**config.mk**
```make
export PLATFORM = ihp-sg13g2
export DESIGN_NAME = debug_host_driver
export DESIGN_NICKNAME = d
export VERILOG_FILES = /design/src/rtl/debug_host_driver.sv
export SDC_FILE = /design/constraint.sdc
export NUM_CORES = 1
export LEC_CHECK = 0
export ABC_AREA = 1
export BUFFER_PORTS_ARGS = -buffer_cell sg13g2_buf_2
export CAP_MARGIN = 20
export CORE_MARGIN = 30
export CORE_UTILIZATION = 40
export DETAILED_ROUTE_END_ITERATION = 16
export HOLD_SLACK_MARGIN = 0.03
export MAX_ROUTING_LAYER = Metal4
export SYNTH_ARGS = -nofsm -noshare
export SYNTH_HDL_FRONTEND = slang
export SYNTH_SLANG_ARGS = --single-unit
```
**constraint.sdc**
```tcl
create_clock -name clk -period 2.8 [get_ports clk]
set_clock_uncertainty 0.15 [all_clocks]
set_input_delay 0 -clock clk [delete_from_list [all_inputs] [get_ports clk]]
set_output_delay 0 -clock clk [all_outputs]
set_load 0.005 [all_outputs]
```
**src/rtl/debug_host_driver.sv**
```systemverilog
// Host-side driver for the MIPS debug unit UART protocol: streams a program from a local ROM,
// issues run/step commands and captures the state dumps. Optional rx watchdog: DEBUG_HOST_TIMEOUT_EN.
module debug_host_driver #(
  parameter int LEN        = 32,
  parameter int PROG_DEPTH = 64,
  parameter int NB_ADDR    = $clog2(PROG_DEPTH),
  parameter int HDR_BYTES  = 24,
  parameter int CANT_REGS  = 32,
  parameter int CANT_MEM   = 16,
  parameter int DUMP_BYTES = HDR_BYTES + (CANT_REGS + CANT_MEM) * 4,
`ifdef DEBUG_HOST_TIMEOUT_EN
  parameter int TIMEOUT_CYCLES = 1000000,
`endif
  parameter int NB_DUMP    = $clog2(DUMP_BYTES)
) (
  input  logic               clk,
  input  logic               reset,
  input  logic               cmd_valid,
  input  logic [2:0]         cmd_code,
  output logic               cmd_ready,
  output logic               cmd_err,
  output logic [NB_ADDR-1:0] prog_addr,
  input  logic [LEN-1:0]     prog_data,
  output logic               tx_start,
  output logic [7:0]         tx_data,
  input  logic               tx_done,
  input  logic               rx_done,
  input  logic [7:0]         rx_data,
  output logic               dump_valid,
  output logic [7:0]         dump_byte,
  output logic [NB_DUMP-1:0] dump_idx,
  output logic               dump_done,
  output logic [NB_ADDR:0]   words_loaded,
  output logic [1:0]         mode_out,
`ifdef DEBUG_HOST_TIMEOUT_EN
  output logic               timeout_err,
`endif
  output logic               busy
);

  localparam int BPW  = LEN / 8;
  localparam int BC_W = (BPW > 1) ? $clog2(BPW) : 1;

  localparam logic [2:0] OP_LOAD    = 3'd0;
  localparam logic [2:0] OP_RUN     = 3'd1;
  localparam logic [2:0] OP_ENTER   = 3'd2;
  localparam logic [2:0] OP_STEP    = 3'd3;
  localparam logic [2:0] OP_REPROG  = 3'd4;

  localparam logic [1:0] MODE_UNLOADED = 2'd0;
  localparam logic [1:0] MODE_WAITING  = 2'd1;
  localparam logic [1:0] MODE_STEPPING = 2'd2;

  typedef enum logic [2:0] {
    IDLE,
    SEND_CMD,
    WAIT_TX,
    FETCH,
    SEND_BYTE,
    RX_DUMP,
    DONE
  } state_t;

  state_t               state_reg, state_next;
  state_t               ret_reg, ret_next;
  logic [1:0]           mode_reg, mode_next;
  logic [2:0]           op_reg, op_next;
  logic                 seq_reg, seq_next;
  logic [NB_ADDR-1:0]   addr_reg, addr_next;
  logic [BC_W-1:0]      byte_cnt_reg, byte_cnt_next;
  logic [LEN-1:0]       word_reg, word_next;
  logic                 term_reg, term_next;
  logic                 fetch_wait_reg, fetch_wait_next;
  logic                 tx_start_reg, tx_start_next;
  logic [7:0]           tx_data_reg, tx_data_next;
  logic                 cmd_err_reg, cmd_err_next;
  logic                 cmd_ready_reg, cmd_ready_next;
  logic                 busy_reg, busy_next;
  logic [NB_ADDR:0]     words_loaded_reg, words_loaded_next;
  logic [NB_DUMP-1:0]   dump_cnt_reg, dump_cnt_next;
  logic                 dump_valid_reg, dump_valid_next;
  logic [7:0]           dump_byte_reg, dump_byte_next;
  logic [NB_DUMP-1:0]   dump_idx_reg, dump_idx_next;
  logic                 last_pend_reg, last_pend_next;
  logic                 dump_done_reg, dump_done_next;
  logic                 legal;
`ifdef DEBUG_HOST_TIMEOUT_EN
  localparam int TO_W = $clog2(TIMEOUT_CYCLES + 1);
  logic [TO_W-1:0]      to_cnt_reg, to_cnt_next;
  logic                 timeout_err_reg, timeout_err_next;
`endif

  always_ff @(posedge clk or posedge reset) begin
    if (reset) begin
      state_reg        <= IDLE;
      ret_reg          <= IDLE;
      mode_reg         <= MODE_UNLOADED;
      op_reg           <= 3'd0;
      seq_reg          <= 1'b0;
      addr_reg         <= '0;
      byte_cnt_reg     <= '0;
      word_reg         <= '0;
      term_reg         <= 1'b0;
      fetch_wait_reg   <= 1'b0;
      tx_start_reg     <= 1'b0;
      tx_data_reg      <= 8'd0;
      cmd_err_reg      <= 1'b0;
      cmd_ready_reg    <= 1'b0;
      busy_reg         <= 1'b0;
      words_loaded_reg <= '0;
      dump_cnt_reg     <= '0;
      dump_valid_reg   <= 1'b0;
      dump_byte_reg    <= 8'd0;
      dump_idx_reg     <= '0;
      last_pend_reg    <= 1'b0;
      dump_done_reg    <= 1'b0;
`ifdef DEBUG_HOST_TIMEOUT_EN
      to_cnt_reg       <= '0;
      timeout_err_reg  <= 1'b0;
`endif
    end else begin
      state_reg        <= state_next;
      ret_reg          <= ret_next;
      mode_reg         <= mode_next;
      op_reg           <= op_next;
      seq_reg          <= seq_next;
      addr_reg         <= addr_next;
      byte_cnt_reg     <= byte_cnt_next;
      word_reg         <= word_next;
      term_reg         <= term_next;
      fetch_wait_reg   <= fetch_wait_next;
      tx_start_reg     <= tx_start_next;
      tx_data_reg      <= tx_data_next;
      cmd_err_reg      <= cmd_err_next;
      cmd_ready_reg    <= cmd_ready_next;
      busy_reg         <= busy_next;
      words_loaded_reg <= words_loaded_next;
      dump_cnt_reg     <= dump_cnt_next;
      dump_valid_reg   <= dump_valid_next;
      dump_byte_reg    <= dump_byte_next;
      dump_idx_reg     <= dump_idx_next;
      last_pend_reg    <= last_pend_next;
      dump_done_reg    <= dump_done_next;
`ifdef DEBUG_HOST_TIMEOUT_EN
      to_cnt_reg       <= to_cnt_next;
      timeout_err_reg  <= timeout_err_next;
`endif
    end
  end

  always_comb begin
    unique case (cmd_code)
      OP_LOAD:                    legal = (mode_reg == MODE_UNLOADED);
      OP_RUN, OP_ENTER, OP_REPROG: legal = (mode_reg == MODE_WAITING);
      OP_STEP:                    legal = (mode_reg == MODE_STEPPING);
      default:                    legal = 1'b0;
    endcase
  end

  always_comb begin
    state_next        = state_reg;
    ret_next          = ret_reg;
    mode_next         = mode_reg;
    op_next           = op_reg;
    seq_next          = seq_reg;
    addr_next         = addr_reg;
    byte_cnt_next     = byte_cnt_reg;
    word_next         = word_reg;
    term_next         = term_reg;
    fetch_wait_next   = fetch_wait_reg;
    tx_start_next     = 1'b0;
    tx_data_next      = tx_data_reg;
    cmd_err_next      = 1'b0;
    words_loaded_next = words_loaded_reg;
    dump_cnt_next     = dump_cnt_reg;
    dump_valid_next   = 1'b0;
    dump_byte_next    = dump_byte_reg;
    dump_idx_next     = dump_idx_reg;
    last_pend_next    = 1'b0;
    dump_done_next    = last_pend_reg;
`ifdef DEBUG_HOST_TIMEOUT_EN
    to_cnt_next       = to_cnt_reg;
    timeout_err_next  = 1'b0;
`endif

    case (state_reg)
      IDLE: begin
        if (cmd_valid && cmd_ready_reg) begin
          if (legal) begin
            op_next    = cmd_code;
            seq_next   = 1'b0;
            state_next = SEND_CMD;
          end else begin
            cmd_err_next = 1'b1;
          end
        end
      end

      SEND_CMD: begin
        tx_start_next = 1'b1;
        state_next    = WAIT_TX;
        // REPROGRAM prefixes 0x05 and then behaves exactly like LOAD
        if (op_reg == OP_REPROG && !seq_reg) begin
          tx_data_next = 8'h05;
          ret_next     = SEND_CMD;
          seq_next     = 1'b1;
        end else begin
          case (op_reg)
            OP_LOAD, OP_REPROG: begin
              tx_data_next    = 8'h01;
              ret_next        = FETCH;
              addr_next       = '0;
              fetch_wait_next = 1'b0;
            end
            OP_RUN: begin
              tx_data_next = 8'h02;
              ret_next     = RX_DUMP;
            end
            OP_ENTER: begin
              tx_data_next = 8'h03;
              ret_next     = DONE;
            end
            OP_STEP: begin
              tx_data_next = 8'h06;
              ret_next     = RX_DUMP;
            end
            default: begin
              tx_start_next = 1'b0;
              state_next    = DONE;
            end
          endcase
        end
      end

      WAIT_TX: begin
        if (tx_done) begin
          if (ret_reg == SEND_BYTE) begin
            if (byte_cnt_reg == BC_W'(BPW - 1)) begin
              if (term_reg || addr_reg == NB_ADDR'(PROG_DEPTH - 1)) begin
                words_loaded_next = {1'b0, addr_reg} + (NB_ADDR + 1)'(1);
                mode_next         = MODE_WAITING;
                cmd_err_next      = ~term_reg;
                state_next        = DONE;
              end else begin
                addr_next       = addr_reg + NB_ADDR'(1);
                fetch_wait_next = 1'b0;
                state_next      = FETCH;
              end
            end else begin
              byte_cnt_next = byte_cnt_reg + BC_W'(1);
              word_next     = word_reg >> 8;
              state_next    = SEND_BYTE;
            end
          end else begin
            state_next    = ret_reg;
            dump_cnt_next = '0;
`ifdef DEBUG_HOST_TIMEOUT_EN
            to_cnt_next   = '0;
`endif
            if (op_reg == OP_ENTER) begin
              mode_next = MODE_STEPPING;
            end
          end
        end
      end

      FETCH: begin
        // first cycle lets the ROM register the address, second captures its data
        if (!fetch_wait_reg) begin
          fetch_wait_next = 1'b1;
        end else begin
          fetch_wait_next = 1'b0;
          word_next       = prog_data;
          term_next       = &prog_data[LEN-1 -: 6];
          byte_cnt_next   = '0;
          state_next      = SEND_BYTE;
        end
      end

      SEND_BYTE: begin
        tx_start_next = 1'b1;
        tx_data_next  = word_reg[7:0];
        ret_next      = SEND_BYTE;
        state_next    = WAIT_TX;
      end

      RX_DUMP: begin
        if (rx_done) begin
          dump_valid_next = 1'b1;
          dump_byte_next  = rx_data;
          dump_idx_next   = dump_cnt_reg;
          dump_cnt_next   = dump_cnt_reg + NB_DUMP'(1);
          if (dump_cnt_reg == NB_DUMP'(DUMP_BYTES - 1)) begin
            last_pend_next = 1'b1;
            state_next     = DONE;
          end
        end
`ifdef DEBUG_HOST_TIMEOUT_EN
        if (rx_done) begin
          to_cnt_next = '0;
        end else if (to_cnt_reg == TO_W'(TIMEOUT_CYCLES - 1)) begin
          timeout_err_next = 1'b1;
          state_next       = IDLE;
        end else begin
          to_cnt_next = to_cnt_reg + TO_W'(1);
        end
`endif
      end

      DONE: begin
        state_next = IDLE;
      end

      default: begin
        state_next = IDLE;
      end
    endcase

    cmd_ready_next = (state_next == IDLE);
    busy_next      = (state_next != IDLE);
  end

  assign cmd_ready    = cmd_ready_reg;
  assign cmd_err      = cmd_err_reg;
  assign prog_addr    = addr_reg;
  assign tx_start     = tx_start_reg;
  assign tx_data      = tx_data_reg;
  assign dump_valid   = dump_valid_reg;
  assign dump_byte    = dump_byte_reg;
  assign dump_idx     = dump_idx_reg;
  assign dump_done    = dump_done_reg;
  assign words_loaded = words_loaded_reg;
  assign mode_out     = mode_reg;
  assign busy         = busy_reg;
`ifdef DEBUG_HOST_TIMEOUT_EN
  assign timeout_err  = timeout_err_reg;
`endif

endmodule

```
**ihp-sg13g2_excerpts/config.mk**
```make
# Some lines of ihp-sg13g2/config.mk
# The design's config.mk overrides what is set with ?=.
export DONT_USE_CELLS += \
sg13g2_lgcp_1 \
sg13g2_sighold \
sg13g2_slgcp_1 \
sg13g2_dfrbp_2
export CORE_MARGIN ?= 17.5
export PLACE_DENSITY ?= 0.65
export MIN_ROUTING_LAYER    ?= Metal2
export MAX_ROUTING_LAYER    ?= Metal5
```
**ihp-sg13g2_excerpts/tech.lef**
```lef
# Some lines of ihp-sg13g2/lef/sg13g2_tech.lef
LAYER Metal2
  TYPE ROUTING ;
  DIRECTION VERTICAL ;
  PITCH 0.48 ;
  WIDTH 0.20 ;
END Metal2
LAYER Metal3
  TYPE ROUTING ;
  DIRECTION HORIZONTAL ;
  PITCH 0.42 ;
  WIDTH 0.20 ;
END Metal3
LAYER Metal4
  TYPE ROUTING ;
  DIRECTION VERTICAL ;
  PITCH 0.48 ;
  WIDTH 0.20 ;
END Metal4
LAYER Metal5
  TYPE ROUTING ;
  DIRECTION HORIZONTAL ;
  PITCH 0.42 ;
  WIDTH 0.20 ;
END Metal5
# Some lines of ihp-sg13g2/lef/sg13g2_stdcell.lef
SITE CoreSite
  CLASS CORE ;
  SIZE 0.48 BY 3.78 ;
END CoreSite
```
**ihp-sg13g2_excerpts/setRC.tcl**
```tcl
# Some lines of ihp-sg13g2/setRC.tcl
# Resistance in kohm and capacitance in pF, per um of wire. Final timing uses extracted values instead.
set_layer_rc -layer Metal2 -resistance 2.53519E-03 -capacitance 1.69121E-04
set_layer_rc -layer Metal3 -resistance 1.54329E-03 -capacitance 1.82832E-04
set_layer_rc -layer Metal4 -resistance 6.31424E-04 -capacitance 1.66454E-04
set_layer_rc -layer Metal5 -resistance 6.84051E-04 -capacitance 8.57431E-05
set_wire_rc -signal -resistance 2.07259E-03 -capacitance 1.73072E-04
set_wire_rc -clock -resistance 2.48603E-03 -capacitance 1.44812E-04
```
**ihp-sg13g2_excerpts/cells.lib**
```liberty
/* An excerpt, not the whole library; the values are those that the flow read. It holds, for a
   selection of cell families, the type with the most instances after synthesis of the first run. It
   also covers part of the worst setup path after layout of the first run. Some of that path's arcs
   have their delay table, with only the index points near the path's slews and loads. Of an arc's
   conditions, only those that set its delay on the path are kept. Everything else is left out. */
/* ihp-sg13g2/lib/sg13g2_stdcell_typ_1p20V_25C.lib */
library (sg13g2_stdcell_typ_1p20V_25C) {
  delay_model : table_lookup;
  capacitive_load_unit (1,pf);
  leakage_power_unit : "1pW";
  time_unit : "1ns";
  voltage_unit : "1V";
  nom_temperature : 25;
  nom_voltage : 1.2;
  operating_conditions (sg13g2_stdcell_typ_1p20V_25C) {
    process : 1;
    temperature : 25;
    voltage : 1.2;
  }
  lu_table_template (TIMING_DELAY_7x7ds1) {
    variable_1 : input_net_transition;
    variable_2 : total_output_net_capacitance;
  }
  cell (sg13g2_dfrbpq_1) {
    area : 48.9888;
    cell_leakage_power : 510.516;
    pin (Q) {
      direction : "output";
      function : "IQ";
      max_capacitance : 0.3;
      timing () {
        related_pin : "CLK";
        timing_sense : non_unate;
        timing_type : rising_edge;
        cell_fall (TIMING_DELAY_7x7ds1) {
          index_1 ("0.0186, 0.0966");
          index_2 ("0.001, 0.0234");
          values ( \
            "0.154285, 0.209118", \
            "0.191894, 0.246853" \
          );
        }
      }
    }
    pin (CLK) {
      direction : "input";
      capacitance : 0.00276968;
      rise_capacitance : 0.00296935;
      fall_capacitance : 0.00253673;
    }
    pin (D) {
      direction : "input";
      capacitance : 0.00141962;
      rise_capacitance : 0.00140953;
      fall_capacitance : 0.00142972;
    }
    pin (RESET_B) {
      direction : "input";
      capacitance : 0.00508666;
      rise_capacitance : 0.00509659;
      fall_capacitance : 0.00507838;
    }
    ff (IQ,IQN) {
      clear : "RESET_B'";
      clocked_on : "CLK";
      next_state : "D";
    }
  }
  cell (sg13g2_dlygate4sd3_1) {
    area : 16.3296;
    pin (X) {
      direction : "output";
      function : "A";
      max_capacitance : 0.3;
      timing () {
        related_pin : "A";
        timing_sense : positive_unate;
        timing_type : combinational;
        cell_fall (TIMING_DELAY_7x7ds1) {
          index_1 ("0.0186, 0.0966");
          index_2 ("0.001, 0.0234, 0.039");
          values ( \
            "0.35893, 0.437052, 0.476526", \
            "0.402075, 0.480173, 0.51913" \
          );
        }
      }
    }
    pin (A) {
      direction : "input";
      capacitance : 0.00150175;
      rise_capacitance : 0.00148316;
      fall_capacitance : 0.00152035;
    }
  }
  cell (sg13g2_inv_1) {
    area : 5.4432;
    cell_leakage_power : 63.0032;
    pin (Y) {
      direction : "output";
      function : "!(A)";
      max_capacitance : 0.3;
    }
    pin (A) {
      direction : "input";
      capacitance : 0.00286745;
      rise_capacitance : 0.0029192;
      fall_capacitance : 0.00281571;
    }
  }
  cell (sg13g2_inv_2) {
    area : 7.2576;
    pin (Y) {
      direction : "output";
      function : "!(A)";
      max_capacitance : 0.6;
      timing () {
        related_pin : "A";
        timing_sense : negative_unate;
        timing_type : combinational;
        cell_rise (TIMING_DELAY_7x7ds1) {
          index_1 ("0.0186, 0.0966");
          index_2 ("0.001, 0.0468");
          values ( \
            "0.0178818, 0.0843021", \
            "0.0336635, 0.126716" \
          );
        }
      }
    }
    pin (A) {
      direction : "input";
      capacitance : 0.00567488;
      rise_capacitance : 0.0057764;
      fall_capacitance : 0.00557335;
    }
  }
  cell (sg13g2_nand2_1) {
    area : 7.2576;
    cell_leakage_power : 81.2456;
    pin (Y) {
      direction : "output";
      function : "!(A*B)";
      max_capacitance : 0.3;
      timing () {
        related_pin : "A";
        timing_sense : negative_unate;
        timing_type : combinational;
        cell_fall (TIMING_DELAY_7x7ds1) {
          index_1 ("0.0186, 0.0966, 0.174");
          index_2 ("0.001, 0.0234");
          values ( \
            "0.0301493, 0.124142", \
            "0.0529312, 0.165599", \
            "0.0657727, 0.201198" \
          );
        }
      }
    }
    pin (A) {
      direction : "input";
      capacitance : 0.00288593;
      rise_capacitance : 0.00292764;
      fall_capacitance : 0.00284422;
    }
    pin (B) {
      direction : "input";
      capacitance : 0.00297812;
      rise_capacitance : 0.00309603;
      fall_capacitance : 0.0028602;
    }
  }
  cell (sg13g2_nor2_1) {
    area : 7.2576;
    cell_leakage_power : 82.9235;
    pin (Y) {
      direction : "output";
      function : "!(A+B)";
      max_capacitance : 0.3;
      timing () {
        related_pin : "B";
        timing_sense : negative_unate;
        timing_type : combinational;
        cell_rise (TIMING_DELAY_7x7ds1) {
          index_1 ("0.0186, 0.0966");
          index_2 ("0.001, 0.0234");
          values ( \
            "0.0354437, 0.167884", \
            "0.0583183, 0.203188" \
          );
        }
      }
    }
    pin (A) {
      direction : "input";
      capacitance : 0.00304068;
      rise_capacitance : 0.00301218;
      fall_capacitance : 0.00306918;
    }
    pin (B) {
      direction : "input";
      capacitance : 0.00291906;
      rise_capacitance : 0.00299277;
      fall_capacitance : 0.00284534;
    }
  }
  cell (sg13g2_o21ai_1) {
    area : 9.072;
    cell_leakage_power : 126.64;
    pin (Y) {
      direction : "output";
      function : "!((A1+A2)*B1)";
      max_capacitance : 0.3;
      timing () {
        related_pin : "B1";
        timing_sense : negative_unate;
        timing_type : combinational;
        when : "(!A1 * A2)";
        cell_rise (TIMING_DELAY_7x7ds1) {
          index_1 ("0.0186, 0.0966");
          index_2 ("0.001, 0.0234");
          values ( \
            "0.0262113, 0.103863", \
            "0.049992, 0.147256" \
          );
        }
      }
    }
    pin (A1) {
      direction : "input";
      capacitance : 0.00337155;
      rise_capacitance : 0.00346418;
      fall_capacitance : 0.00327892;
    }
    pin (A2) {
      direction : "input";
      capacitance : 0.0033406;
      rise_capacitance : 0.00352754;
      fall_capacitance : 0.00315366;
    }
    pin (B1) {
      direction : "input";
      capacitance : 0.00320963;
      rise_capacitance : 0.00329962;
      fall_capacitance : 0.00311964;
    }
  }
}
```
After elaboration in Yosys (flattened, before gate mapping)
Cells that the tools add are included.
{ "op_classes": {"n_lt_le_gt_ge": 0, "n_mux": 71, "shifts": 0, "bitwise": 1, "eq_ne": 36, "n_div": 0, "multipliers": 0, "n_addsub": 4, "n_reduce_logical": 34} }
{ "ops": {"columns": ["op", "n"], "rows": [
  ["32-bit two-way mux", 4],
  ["32-bit one-hot mux with 2 select lines", 1],
  ["3-bit two-way mux", 12],
  ["6-bit two-way mux", 6],
  ["8-bit two-way mux", 4],
  ["8-bit one-hot mux with 2 select lines", 2],
  ["8-bit one-hot mux with 4 select lines", 1],
  ["2-bit != test, second input constant", 13],
  ["1-bit two-way mux", 23],
  ["3-bit by 2-bit equality test with 1-bit output, second input constant", 6],
  ["3-bit one-hot mux with 6 select lines", 1],
  ["2-bit two-way mux", 8],
  ["3-bit equality test, second input constant", 5],
  ["5-bit AND reduction", 3],
  ["7-bit AND reduction", 2],
  ["3-bit logical NOT", 4],
  ["6-bit one-hot mux with 2 select lines", 1],
  ["2-bit nonzero test", 6],
  ["3-bit by 1-bit equality test with 1-bit output, second input constant", 3],
  ["3-bit one-hot mux with 3 select lines", 1],
  ["8-bit by 1-bit adder with 8-bit output, second input constant", 1],
  ["8-bit equality test, second input constant", 1],
  ["2-bit AND reduction", 4],
  ["4-bit AND reduction", 2],
  ["other kinds (24)", 32]
]} }
{ "word_totals": {"out_inout_bits": 45, "regBits": 100, "mem_bits_ro": 0, "mem_count": 0, "latchBits": 0, "wordCells": 168, "ramBits": 0} }

Longest topological paths before layout
Gate-level depths: netlist of the first run.
{ "logic_depth": {"depth_word": 8, "ltp_mapped": 10, "depth_no_buf": 10} }

Worst setup path before layout of the first run
No wires, ideal clock.
{ "synth_timing": {"kind": "flip-flop to flip-flop", "start": "register state_reg[2]", "end": "register dump_cnt_reg[5]", "stages_incl_launch_ff": 9, "period_less_slack_ps": 1256, "setup_time_ps": 123, "path_buffers": 1, "path_slack_ps": 1544, "arrival_ps": 983, "cell_sequence": "dfrbpq_1 > nand3_1 > inv_2 > nand2_2 > buf_4 > a21oi_2 > nand2_2 > nor3_1 > nor3_2"} }
{ "synth_between": {"elab_chain_cells": 3} }
{ "synth_rtl": {"columns": ["element", "line_no", "source"], "rows": [
  ["start, declared", "64", "state_t state_reg, state_next;"],
  ["start signal, assigned", "122", "state_reg <= state_next;"],
  ["3-bit by 2-bit equality test with 1-bit output / 3-bit equality test (equally long branches)", "186", "case (state_reg)"],
  ["2-bit != test (no source line) / 2-bit nonzero test (equally long branches)", null, null],
  ["4-bit AND reduction (no source line)", null, null],
  ["end signal, assigned", "138", "dump_cnt_reg <= dump_cnt_next;"],
  ["end, declared", "80", "logic [NB_DUMP-1:0] dump_cnt_reg, dump_cnt_next;"]
]} }
Parallel ways exist; a longest one is shown, timed or not.
A chain may end at the register's enable or synchronous reset.

Worst setup path after layout of the first run
{ "layout_timing": {"start": "register state_reg[2]", "end": "register word_reg[10]"} }
{ "layout_between": {"elab_chain_cells": 3} }
{ "layout_rtl": {"columns": ["element", "line_no", "source"], "rows": [
  ["3-bit by 2-bit equality test with 1-bit output", "186", null],
  ["2-bit != test (no source line) / 2-bit nonzero test (equally long branches)", null, null],
  ["5-bit AND reduction (no source line)", null, null],
  ["end signal, assigned", "129", "word_reg <= word_next;"],
  ["end, declared", "71", "logic [LEN-1:0] word_reg, word_next;"]
]} }
Parallel ways exist; a longest one is shown, timed or not.

Use of the excerpt's cells after synthesis of the first run
{ "synth_cells_by_type": {"columns": ["lib_cell", "n", "total_area_um2"], "rows": [
  ["nand2_1", 115, 834.6],
  ["dfrbpq_1", 100, 4898.9],
  ["o21ai_1", 84, 762.0],
  ["inv_1", 78, 424.6],
  ["nor2_1", 27, 196.0],
  ["inv_2", 6, 43.5],
  ["other types (20)", 122, 1364.4],
  ["all cells", 532, 8524.0]
]} }

Cell delays on the worst setup path of the routed design of the first run
Loads are pin plus wire capacitance. Wire resistance can move a delay away from a plain table lookup.
{ "layout_launch": {"kind": "flip-flop to flip-flop", "launch_clk_at_ns": 0.2977} }
{ "layout_path_arcs": {"columns": ["lib_cell", "pins", "edges", "input_wire_delay_ns", "in_slew_ns", "fanout", "output_load_pF", "cell_delay_ns", "t_out_ns"], "rows": [
  ["dfrbpq_1", "CLK -> Q", "rise -> fall", 0.0000, 0.0295, 4, 0.0228, 0.2129, 0.5106],
  ["inv_2", "A -> Y", "fall -> rise", 0.0001, 0.0768, 4, 0.0155, 0.0570, 0.5677],
  ["nand2_1", "A -> Y", "rise -> fall", 0.0001, 0.0472, 2, 0.0068, 0.0647, 0.6324],
  ["nor2_1", "B -> Y", "fall -> rise", 0.0000, 0.0564, 3, 0.0177, 0.1498, 0.7822],
  ["buf_1", "A -> X", "rise -> rise", 0.0004, 0.1626, 8, 0.0408, 0.2156, 0.9982],
  ["buf_1", "A -> X", "rise -> rise", 0.0010, 0.1718, 7, 0.0337, 0.1986, 1.1978],
  ["nand2_1", "A -> Y", "rise -> fall", 0.0002, 0.1434, 1, 0.0040, 0.0774, 1.2754],
  ["o21ai_1", "B1 -> Y", "fall -> rise", 0.0000, 0.0555, 1, 0.0034, 0.0467, 1.3221],
  ["nand2_1", "B -> Y", "rise -> fall", 0.0000, 0.0825, 1, 0.0020, 0.0601, 1.3822],
  ["dlygate4sd3_1", "A -> X", "fall -> fall", 0.0000, 0.0493, 1, 0.0068, 0.3961, 1.7783],
  ["o21ai_1", "B1 -> Y", "fall -> rise", 0.0001, 0.0473, 1, 0.0034, 0.0439, 1.8223],
  ["dlygate4sd3_1", "A -> X", "rise -> rise", 0.0000, 0.0816, 1, 0.0022, 0.3821, 2.2044]
]} }
{ "layout_path_end": {"arrival_ns": 2.2044, "required_ns": 2.8187, "path_slack_ns": 0.6142} }

==> impl_summary.txt, run 1 <==
----------------------------------------------------
[Worst hold path]
  Worst hold path type ... register to register

[Run status]
  Run status ... complete, but fails checks
  Violations in the final reports ... max-fanout violations

[Floorplan]
  Tap cells ... 0
  CORE AREA ... 0.02089 sq mm
  Number of standard-cell rows in the floorplan ... 38
  Height of the die ... 206.0 um
  Effective utilization at floorplan ... 40.80%
  DIE WIDTH ... 206.0 um
  Die Area ... 0.04243 sq mm
  I/O pin count ... 93

[Synth]
  Synth cell count leaders ... 115 x nand2_1, 100 x dfrbpq_1, 84 x o21ai_1
  Area share of the leading cell type in the synthesized netlist ... 57.47%
  Most repeated cell in the gate-level netlist after synthesis ... nand2_1
  Library cells used by synthesis ... 26
  Average cell area after synthesis ... 16.02 sq um
  Synth Register Bits ... 100
  Yosys synthesis warning count ... 1
  Count of mapped cells out of synthesis ... 532
  Area of the mapped netlist ... 0.008524 sq mm
  Leading cell types by total area after synthesis ... dfrbpq_1 57%, nand2_1 9.8%, o21ai_1 8.9%, inv_1 5.0%, nand3_1 3.2%
  Synthesized net count ... 580
  Register area share after synthesis ... 57.47%
  Cell type with the largest total area after synthesis ... dfrbpq_1
  Main flop type after synthesis ... dfrbpq_1

[STA]
  Normalized max-slew margin ... 86.12%
  Fmax ... 457.5 MHz
  Number of max-fanout violations in the final report ... 1
  Tcrit/Tclk final ... 78.06%
  Final Hold Vio Count ... 0
  Setup repair after global routing missed its margin ... no
  Minimum clock period after layout ... 2.186 ns
  WHS ... 0.04699 ns
  Slew at the pin with the worst max-slew slack ... 0.3481 ns
  Setup Viol. Count Final ... 0
  Final total negative setup slack ... 0 ns
  Final max-slew violation count ... 0

[Pwr]
  Max IR drop VDD ... 7.476 mV
  Clk pwr share ... 26.5%
  Pwr per Cell Area ... 438.8 mW/mm^2
  Sequential cell fraction of total power ... 53.3%
  Part of the total power dissipated in combinational logic ... 20.2%
  Leak Pwr ... 689.2 nW
  Internal power consumption ... 3.785 mW
  P_sw ... 1.099 mW
  Switching part of the total power ... 22.51%

[Detailed routing]
  Total number of vias ... 4029
  Uppermost layer routed ... Metal4
  Antenna-violating nets left ... 0
  Metal3 wire len ... 7504 um
  Metal2 WL ... 9260 um
  WL final ... 17090 um
  First-pass iteration count of the detailed router ... 4
  Routed len/inst ... 23.47 um
  First DRT Iteration DRCs ... 171
  Via-to-Cell Ratio ... 5.534
  DRC viols ... 0
  Metal4 wire len ... 320 um

[CTS]
  Num Clock Sinks ... 100
  Max Root-Sink Buffers ... 2
  Clock buffers created by TritonCTS ... 17
  TritonCTS clock tree ... built
  # H-tree levels ... 4
  Clock root buffer master ... buf_8
  Skew-Pair Late Insertion Delay ... 0.30 ns
  Clock slew seen by the registers of the worst setup and hold paths ... 0.03 ns

[Final layout]
  Fraction of layout instances using a drive strength above 1 ... 17.72%
  Final design instance area without fill ... 0.01113 sq mm
  Cell Count, Final, Fillers Out ... 728
  Final-layout fill cell count ... 1158
  Number of diodes ... 0
  Number of flip-flops under the largest register name ... 32
  Layout-stage area growth over the synthesis result ... 30.61%
  FF+latch area ... 0.004899 sq mm
  Net count of the finished layout ... 766
  Area of the multi-input gates ... 0.002925 sq mm

[GRT]
  Remaining Overflow, GRT ... 0
  Wire length of the first global-routing pass ... 26550 um
  GRT Total Usage ... 7.551%
  Via count of the first global-routing pass ... 4110
  Pin count of the biggest net entering global routing ... 17
  Number of antenna violations at the first check in global routing ... 0

[Place]
  Cell Area, Placed ... 0.009420 sq mm
  Routability-driven placement congestion ratio ... 0.6774
  Inst Count DP ... 644
  Buffers on Ports ... 92
  HPWL Detailed ... 13070 um

[Setup path]
  Data required, critical path ... 2.82 ns
  Critical Path AT ... 2.20 ns
  Capturing element type of the critical path ... register
  Kind of start point of the critical path ... register
  Worst setup path class ... register to register
  Max FO, Critical Path ... 8

[Flow run]
  Number of max-cap violations ... 0

----------------------------------------------------
[layer usage]
layer	vias to the layer above	global-route usage [%]
Metal3	61	8.684
Metal4	0	0
Metal5	-	-
Metal2	1800	13.66
Metal1	2168	-
[power groups by stage]
stage / sequential [mW] / combinational [mW] / clock [mW]
global placement: 2.61 / 0.889 / 0
floorplan: 2.61 / 0.611 / 0
global route: 2.63 / 1.13 / 1.37
CTS: 2.60 / 1.00 / 1.32
detailed placement: 2.62 / 0.902 / 0
finish: 2.60 / 0.987 / 1.30
[area by class of cell]
cell class,instances,share of cell area [%]
clock buffer,17,6.731
clock inverter,12,0.5867
inverter,85,4.302
sequential,100,44.00
multi-input combinational,328,26.27
timing repair buffer,186,18.11
[repair_timing]
action,in CTS,in global routing
endpoints found under the setup margin,0,0
setup buffers,0,0
endpoints found under the hold margin,74,0
hold buffers,55,0
resized for setup,0,0
[path summary, 6_finish.rpt]
check	startpoint	to	slack, ns	cells after the start
max	state_reg[2]	word_reg[10]	0.61	11
min	dump_done_next	dump_done	0.05	0
max reg2reg	state_reg[2]	word_reg[10]	0.61	11
min reg2reg	dump_done_next	dump_done	0.05	0
max in group asynchronous	reset	word_reg[22]	1.43	6
min in group asynchronous	reset	dump_byte[3]	0.27	3
[kinds of logic (layout without fill, tap and decap cells)]
| kind of cell | Yosys count | after routing | synth area share (%) |
|---|---|---|---|
| xor+xnor | 4 | 4 | 0.6811 |
| buf+inv | 104 | 300 | 8.216 |
| simple gates | 205 | 205 | 19.28 |
| flops | 100 | 100 | 57.47 |
| mux | 13 | 13 | 2.767 |
| compound gates | 106 | 106 | 11.58 |
[stage by stage]
| step | power (mW) | utilization [%] | worst slack, ns |
|---|---|---|---|
| finish | 4.885 | 53.29 | 0.6142 |
| CTS | 4.927 | 53.29 | 0.6321 |
| global route | 5.128 | 53.29 | 0.4255 |
| global placement | 3.500 | 45.09 | 1.153 |
| floorplan | 3.217 | - | 0.7204 |
| detailed placement | 3.522 | 45.09 | 1.071 |
[layout by cell type, fill, tap and decap left out]
| cell type | count |
|---|---|
| dlygate4sd3_1 | 55 |
| nor2_1 | 27 |
| a21o_1 | 3 |
| nor3_2 | 3 |
| nand2_1 | 115 |
| buf_2 | 92 |
| a22oi_1 | 2 |
| buf_16 | 16 |
| nand3_1 | 30 |
| nor3_1 | 14 |
| nor2_2 | 2 |
| buf_8 | 1 |
| mux2_1 | 13 |
| xnor2_1 | 2 |
| inv_2 | 6 |
| nand2b_1 | 2 |
| dfrbpq_1 | 100 |
| nand2_2 | 6 |
| a21oi_1 | 15 |
| nand4_1 | 3 |
| xor2_1 | 2 |
| buf_1 | 39 |
| nor2b_1 | 3 |
| o21ai_1 | 84 |
| inv_1 | 90 |
| inv_4 | 1 |
| a21oi_2 | 2 |
[worst max-delay path, stage by stage (launching register included)]
cell and delay, ns:
dfrbpq_1 0.21, inv_2 0.06, nand2_1 0.06, nor2_1 0.15, buf_1 0.22, buf_1 0.20, nand2_1 0.08, o21ai_1 0.05
nand2_1 0.06, dlygate4sd3_1 0.40, o21ai_1 0.04, dlygate4sd3_1 0.38
No activity file was read; power rests on OpenSTA's default activity.
==> run 2: changes to the inputs <==
==> constraint.sdc (replaced) <==
create_clock -name clk -period 2.15 [get_ports clk]
set_clock_uncertainty 0.15 [all_clocks]
set_input_delay 0 -clock clk [delete_from_list [all_inputs] [get_ports clk]]
set_output_delay 0 -clock clk [all_outputs]
set_load 0.005 [all_outputs]
==> impl_summary.txt, run 2 (synthesis gave the netlist of run 1 again) <==
----------------------------------------------------
[Run status]
  Run status ... complete, but fails checks
  Violations in the final reports ... max-fanout violations

[STA]
  Fmax ... 590.9 MHz (+29%)
  Normalized max-slew margin ... 85.46% (-0.66 points)
  Slew at the pin with the worst max-slew slack ... 0.3647 ns (+0.01657 ns)
  Final max-slew violation count ... 0 (unchanged)
  Setup Viol. Count Final ... 0 (unchanged)
  Tcrit/Tclk final ... 78.71% (+0.65 points)
  Number of max-fanout violations in the final report ... 1 (unchanged)
  Final total negative setup slack ... 0 ns (unchanged)
  Minimum clock period after layout ... 1.692 ns (-0.4935 ns)
  Final Hold Vio Count ... 0 (unchanged)
  Setup repair after global routing missed its margin ... no

[Setup path]
  Data required, critical path ... 2.17 ns (-0.65 ns)
  Critical Path AT ... 1.71 ns (-0.49 ns)
  Launching element of the worst setup path ... state_reg[2]
  Worst setup path class ... register to register
  Reg-to-Reg Start ... state_reg[2]
  Capturing element type of the critical path ... register
  Kind of start point of the critical path ... register
  Max FO, Critical Path ... 8 (unchanged)
  Cell depth of the worst flop-to-flop path ... 10 (-1)

[CTS]
  Max Root-Sink Buffers ... 2 (unchanged)
  TritonCTS clock tree ... built
  Num Clock Sinks ... 100 (unchanged)
  # H-tree levels ... 4 (unchanged)
  Skew-Pair Late Insertion Delay ... 0.30 ns (about the same)
  Clock slew seen by the registers of the worst setup and hold paths ... 0.03 ns (about the same)
  Clock buffers created by TritonCTS ... 17 (unchanged)
  Clock root buffer master ... buf_8
  Post-cts repair resize count ... 0 (unchanged)

[Floorplan]
  Height of the die ... 206.0 um (unchanged)
  Number of standard-cell rows in the floorplan ... 38 (unchanged)
  DIE WIDTH ... 206.0 um (unchanged)
  Effective utilization at floorplan ... 40.80% (unchanged)
  Tap cells ... 0 (unchanged)
  Die Area ... 0.04243 sq mm (unchanged)
  I/O pin count ... 93 (unchanged)
  CORE AREA ... 0.02089 sq mm (unchanged)

[Detailed routing]
  DRC viols ... 0 (unchanged)
  First DRT Iteration DRCs ... 155 (-9.4%)
  Metal3 wire len ... 7526 um (+0.29%)
  Metal2 WL ... 9452 um (+2.1%)
  Via-to-Cell Ratio ... 5.479 (-0.99%)
  Total number of vias ... 3978 (-1.3%)
  WL final ... 17210 um (+0.74%)
  Metal4 wire len ... 232 um (-28%)
  Antenna-violating nets left ... 0 (unchanged)
  First-pass iteration count of the detailed router ... 4 (unchanged)
  Routed len/inst ... 23.71 um (+1.0%)

[Worst hold path]
  Worst hold path type ... register to register
  Start point of the worst hold path ... dump_done_next
  Hold path depth ... 0 (unchanged)

[Final layout]
  Final cell utilization of the core ... 53.02% (-0.27 points)
  Fraction of layout instances using a drive strength above 1 ... 18.04% (+0.32 points)
  Most frequent cells in the layout ... 115 x nand2_1, 100 x dfrbpq_1, 94 x buf_2
  Net count of the finished layout ... 764 (-0.26%)
  Area of the multi-input gates ... 0.002925 sq mm (unchanged)
  Final-layout fill cell count ... 1139 (-1.6%)
  FF+latch area ... 0.004899 sq mm (unchanged)
  Layout-stage area growth over the synthesis result ... 29.95%
  Number of flip-flops under the largest register name ... 32 (unchanged)
  Most common cell after layout, fill and taps aside ... nand2_1
  Number of diodes ... 0 (unchanged)

[GRT]
  Wire length of the first global-routing pass ... 26860 um (+1.2%)
  Pin count of the biggest net entering global routing ... 17 (unchanged)
  Remaining Overflow, GRT ... 0 (unchanged)
  Via count of the first global-routing pass ... 4165 (+1.3%)
  GRT Total Usage ... 7.634% (+0.082 points)
  Number of antenna violations at the first check in global routing ... 0 (unchanged)

[Place]
  Buffers on Ports ... 92 (unchanged)
  Routability-driven placement congestion ratio ... 0.6810 (+0.53%)
  HPWL Detailed ... 13260 um (+1.5%)

[Pwr]
  Pwr per Cell Area ... 571.7 mW/mm^2 (+30%)
  Leak Pwr ... 692.5 nW (+0.47%)
  Max IR drop VDD ... 8.768 mV (+17%)

[Flow run]
  Number of max-cap violations ... 0 (unchanged)

----------------------------------------------------
[run 2: cell types whose count changed in the layout (fill, tap and decap cells not counted)]
cell           previous run  this run
buf_1                    39        40
buf_2                    92        94
dlygate4sd3_1            55        50
[run 2: final cells by class]
type	count	area share, %
Sequential cell	100	44.23
Multi-Input combinational cell	328	26.40
Timing Repair Buffer	184	17.69
Clock buffer	17	6.765
Inverter	85	4.324
Clock inverter	12	0.5897
[run 2: per-stage QoR]
| stage | hold WS [ns] | power (mW) | instances | setup slack (ns) | cell area (sq um) |
|---|---|---|---|---|---|
| 2_1_floorplan | -0.04688 | 4.190 | 532 | 0.07044 | 8524 |
| 3_3_place_gp | 0.02990 | 4.559 | 647 | 0.5199 | 9446 |
| 3_5_place_dp | 0.03194 | 4.591 | 647 | 0.4465 | 9446 |
| 4_1_cts | 0.04125 | 6.382 | 726 | 0.4400 | 11080 |
| 5_1_grt | 0.05361 | 6.644 | 726 | 0.2479 | 11080 |
| 6_report | 0.04208 | 6.332 | 726 | 0.4577 | 11080 |
[run 2: worst paths after layout]
kind,to,slack (ns)
setup / recovery,word_reg[7],0.46
hold / removal,dump_done,0.04
setup reg to reg,word_reg[7],0.46
hold reg to reg,dump_done,0.04
max in group asynchronous,ret_reg[2],1.04
min in group asynchronous,dump_idx[3],0.29
[run 2: metal layers]
| metal | global-route usage (%) | vias up | part of all wire [%] |
|---|---|---|---|
| Metal1 | - | 2162 | - |
| Metal2 | 13.67 | 1756 | 55 |
| Metal3 | 8.887 | 60 | 44 |
| Metal4 | 0 | 0 | 1.3 |
| Metal5 | - | - | 0 |
[run 2: timing repair]
| item | 4_1_cts | 5_1_grt |
|---|---|---|
| setup buffers | 0 | 0 |
| hold buffers | 50 | 0 |
| endpoints found under the hold margin | 71 | 0 |
[run 2: worst max-delay path, stage by stage, from the launching register on]
cell and delay (ns):
dfrbpq_1 0.21, inv_2 0.06, nand2_1 0.06, nor2_1 0.25, nand2_2 0.14, a21oi_2 0.12, buf_1 0.16, buf_1 0.13
buf_1 0.16, nand2_1 0.08, o21ai_1 0.05
[run 2: power by group]
part	switching (mW)	total, mW	internal (mW)
registers	0.159	3.39	3.23
logic	0.718	1.26	0.539
clock network	0.551	1.68	1.13
total	1.43	6.33	4.90
==> run 3: changes to the inputs <==
--- a/config.mk
+++ b/config.mk
@@ -5,7 +5,7 @@
 export SDC_FILE = /design/constraint.sdc
 export NUM_CORES = 1
 export LEC_CHECK = 0
-export ABC_AREA = 1
+export ABC_AREA = 0
 export BUFFER_PORTS_ARGS = -buffer_cell sg13g2_buf_2
 export CAP_MARGIN = 20
 export CORE_MARGIN = 30
==> constraint.sdc (replaced) <==
create_clock -name clk -period 1.4 [get_ports clk]
set_clock_uncertainty 0.15 [all_clocks]
set_input_delay 0 -clock clk [delete_from_list [all_inputs] [get_ports clk]]
set_output_delay 0 -clock clk [all_outputs]
set_load 0.005 [all_outputs]
==> impl_summary.txt, run 3 <==
----------------------------------------------------
[Setup path]
  Worst-case register-to-register setup slack ... 0.05 ns (-0.41 ns)
  Capturing element type of the critical path ... register
  Critical Path AT ... 1.36 ns (-0.35 ns)
  Highest cell delay on the worst timing path ... 0.27 ns (+0.02 ns)
  Worst setup path class ... register to register
  Data required, critical path ... 1.41 ns (-0.76 ns)
  Slowest stage cell, crit path ... a21oi_1
  Max FO, Critical Path ... 5 (-3)
  Kind of start point of the critical path ... register
  Cell depth of the worst flop-to-flop path ... 5 (-5)
  Cells along the critical path ... nor2b_1, nand3_1, a21oi_1, nand4_1, a22oi_1

[Synth]
  Area share of the leading cell type in the synthesized netlist ... 55.10% (-2.4 points)
  Most repeated cell in the gate-level netlist after synthesis ... dfrbpq_1
  Synthesized net count ... 523 (-9.8%)
  Count of mapped cells out of synthesis ... 475 (-11%)
  Main flop type after synthesis ... dfrbpq_1
  Library cells used by synthesis ... 35 (+35%)
  Average cell area after synthesis ... 18.72 sq um (+17%)
  Leading cell types by total area after synthesis ... dfrbpq_1 55%, mux2_1 12%, a21oi_1 3.4%, o21ai_1 3.4%, inv_1 2.3%
  Cell type with the largest total area after synthesis ... dfrbpq_1
  Area of the mapped netlist ... 0.008891 sq mm (+4.3%)
  Yosys synthesis warning count ... 1 (unchanged)
  Synth cell count leaders ... 100 x dfrbpq_1, 58 x mux2_1, 37 x inv_1
  Synth Register Bits ... 100 (unchanged)
  Register area share after synthesis ... 55.10% (-2.4 points)

[CTS]
  Clock buffers created by TritonCTS ... 17 (unchanged)
  Max Root-Sink Buffers ... 2 (unchanged)
  Num Clock Sinks ... 100 (unchanged)
  # H-tree levels ... 4 (unchanged)
  Skew-Pair Late Insertion Delay ... 0.29 ns (about the same)
  Clock root buffer master ... buf_8
  TritonCTS clock tree ... built
  Clock slew seen by the registers of the worst setup and hold paths ... 0.03 ns (about the same)

[Flow run]
  Number of max-cap violations ... 0 (unchanged)

[Floorplan]
  Tap cells ... 0 (unchanged)
  Die Area ... 0.04372 sq mm (+3.0%)
  DIE WIDTH ... 209.1 um (+1.5%)
  I/O pin count ... 93 (unchanged)
  CORE AREA ... 0.02194 sq mm (+5.0%)
  Number of standard-cell rows in the floorplan ... 39 (+2.6%)
  Height of the die ... 209.1 um (+1.5%)
  Effective utilization at floorplan ... 40.53% (-0.27 points)

[STA]
  Min setup slack post-route ... 0.04926 ns (-0.4084 ns)
  Tcrit/Tclk final ... 96.48% (+18 points)
  Setup Viol. Count Final ... 0 (unchanged)
  Normalized max-slew margin ... 89.30% (+3.8 points)
  Minimum clock period after layout ... 1.351 ns (-0.3416 ns)
  Final max-slew violation count ... 0 (unchanged)
  Slew at the pin with the worst max-slew slack ... 0.2682 ns (-0.09643 ns)
  Fmax ... 740.3 MHz (+25%)
  Number of max-fanout violations in the final report ... 1 (unchanged)
  Final Hold Vio Count ... 0 (unchanged)

[Place]
  HPWL Detailed ... 14560 um (+9.8%)
  Routability-driven placement congestion ratio ... 0.7102 (+4.3%)
  Worst setup timing slack at the placement stage ... -0.02104 ns (-0.4676 ns)
  Buffers on Ports ... 92 (unchanged)

[Pwr]
  Leak Pwr ... 737.5 nW (+6.5%)
  Post-layout total power ... 9.793 mW (+55%)
  Max IR drop VDD ... 17.67 mV (+100%)
  Pwr per Cell Area ... 840.6 mW/mm^2 (+47%)

[GRT]
  Remaining Overflow, GRT ... 0 (unchanged)
  Pin count of the biggest net entering global routing ... 17 (unchanged)
  Via count of the first global-routing pass ... 4329 (+3.9%)
  Wire length of the first global-routing pass ... 29630 um (+10%)
  Number of antenna violations at the first check in global routing ... 0 (unchanged)
  GRT Total Usage ... 8.067% (+0.43 points)

[Final layout]
  Most common cell after layout, fill and taps aside ... buf_2
  Number of flip-flops under the largest register name ... 32 (unchanged)
  Layout-stage area growth over the synthesis result ... 31.04%
  Fraction of layout instances using a drive strength above 1 ... 21.80% (+3.8 points)
  Net count of the finished layout ... 726 (-5.0%)
  Number of diodes ... 0 (unchanged)
  Most frequent cells in the layout ... 111 x buf_2, 97 x dfrbpq_1, 58 x mux2_1
  Final-layout fill cell count ... 1168 (+2.5%)

[Run status]
  Run status ... complete, but fails checks
  Violations in the final reports ... max-fanout violations

[Worst hold path]
  Worst hold path type ... register to register
  Hold path depth ... 0 (unchanged)

[Detailed routing]
  Total number of vias ... 4122 (+3.6%)
  Antenna-violating nets left ... 0 (unchanged)
  First-pass iteration count of the detailed router ... 4 (unchanged)
  DRC viols ... 0 (unchanged)
  WL final ... 19150 um (+11%)
  Routed len/inst ... 27.84 um (+17%)
  Via-to-Cell Ratio ... 5.991 (+9.3%)
  First DRT Iteration DRCs ... 178 (+15%)

----------------------------------------------------
==> run 3: cell types whose count changed after synthesis, sizes merged, moves of 7 or more <==
cell / previous run / this run
a21oi: 17 / 34
nand2: 121 / 26
mux2: 13 / 58
inv: 85 / 37
a221oi: 0 / 7
buf: 19 / 31
a22oi: 2 / 11
nand2b: 2 / 11
o21ai: 84 / 33
and2: 0 / 8
nor2b: 3 / 19
nand3: 30 / 20
==> run 3: layout make-up <==
cell class | instances | area (sq um) | share of cell area (%)
timing repair buffer | 215 | 2259 | 19.39
clock buffer | 17 | 749.3 | 6.432
sequential | 100 | 4904 | 42.10
inverter | 37 | 203.2 | 1.744
clock inverter | 12 | 65.32 | 0.5607
multi-input combinational | 307 | 3469 | 29.78
==> run 3: per-layer routing <==
metal	global-route usage (%)	vias to the layer above	wire length [um]	part of all wire, %
Metal1	-	2147	-	-
Metal2	14.21	1895	9934	52
Metal3	9.521	80	8653	45
Metal4	0.06898	0	564	2.9
Metal5	-	-	0	0
==> run 3: final timing paths <==
path / endpoint / start
max: prog_addr[2] / ret_reg[2]
min in group asynchronous: word_reg[12] / reset
min: dump_done / dump_done_next
max in group asynchronous: word_reg[28] / reset
max reg2reg: prog_addr[2] / ret_reg[2]
min reg2reg: dump_done / dump_done_next
==> run 3: cell families after synthesis <==
group,after synthesis,share of synthesized area [%]
xor gates and xnor gates,5,0.8164
DFF,100,55.10
muxes,58,11.84
AOI/OAI and AO/OA,91,10.26
buffers and inverters,68,6.143
and+or+nand+nor,153,15.84
==> run 3: report_power, final <==
part           internal (mW)  total, mW  switching [mW]
logic                   1.20       2.23            1.04
clock network           1.73       2.58           0.846
registers               4.71       4.98           0.271
==> run 3: metrics by stage <==
| stage | hold slack (ns) | utilization [%] | instance area [sq um] | cells | TNS, ns |
|---|---|---|---|---|---|
| floorplan | -0.05117 | - | 8892 | 475 | 0 |
| global placement | 0.02231 | 45.50 | 9981 | 607 | 0 |
| detailed placement | 0.02404 | 45.50 | 9981 | 607 | -0.02104 |
| CTS | 0.04699 | 52.75 | 11570 | 683 | 0 |
| global route | 0.04894 | 53.11 | 11650 | 688 | -0.02252 |
| finish | 0.04487 | 53.11 | 11650 | 688 | 0 |
==> run 3: what timing repair did <==
item / in CTS / in global routing
hold buffers: 47 / 0
pin swaps: 0 / 3
setup buffers: 0 / 5
hold endpoints to repair: 74 / 0
endpoints found under the setup margin: 10 / 55
resized for setup: 3 / 12
==> run 3: critical path: cells and delay by family (launching register included) <==
| kind | cells | cell delay [ns] |
|---|---|---|
| compound gates | 2 | 0.38 |
| flops | 1 | 0.21 |
| simple gates | 3 | 0.47 |
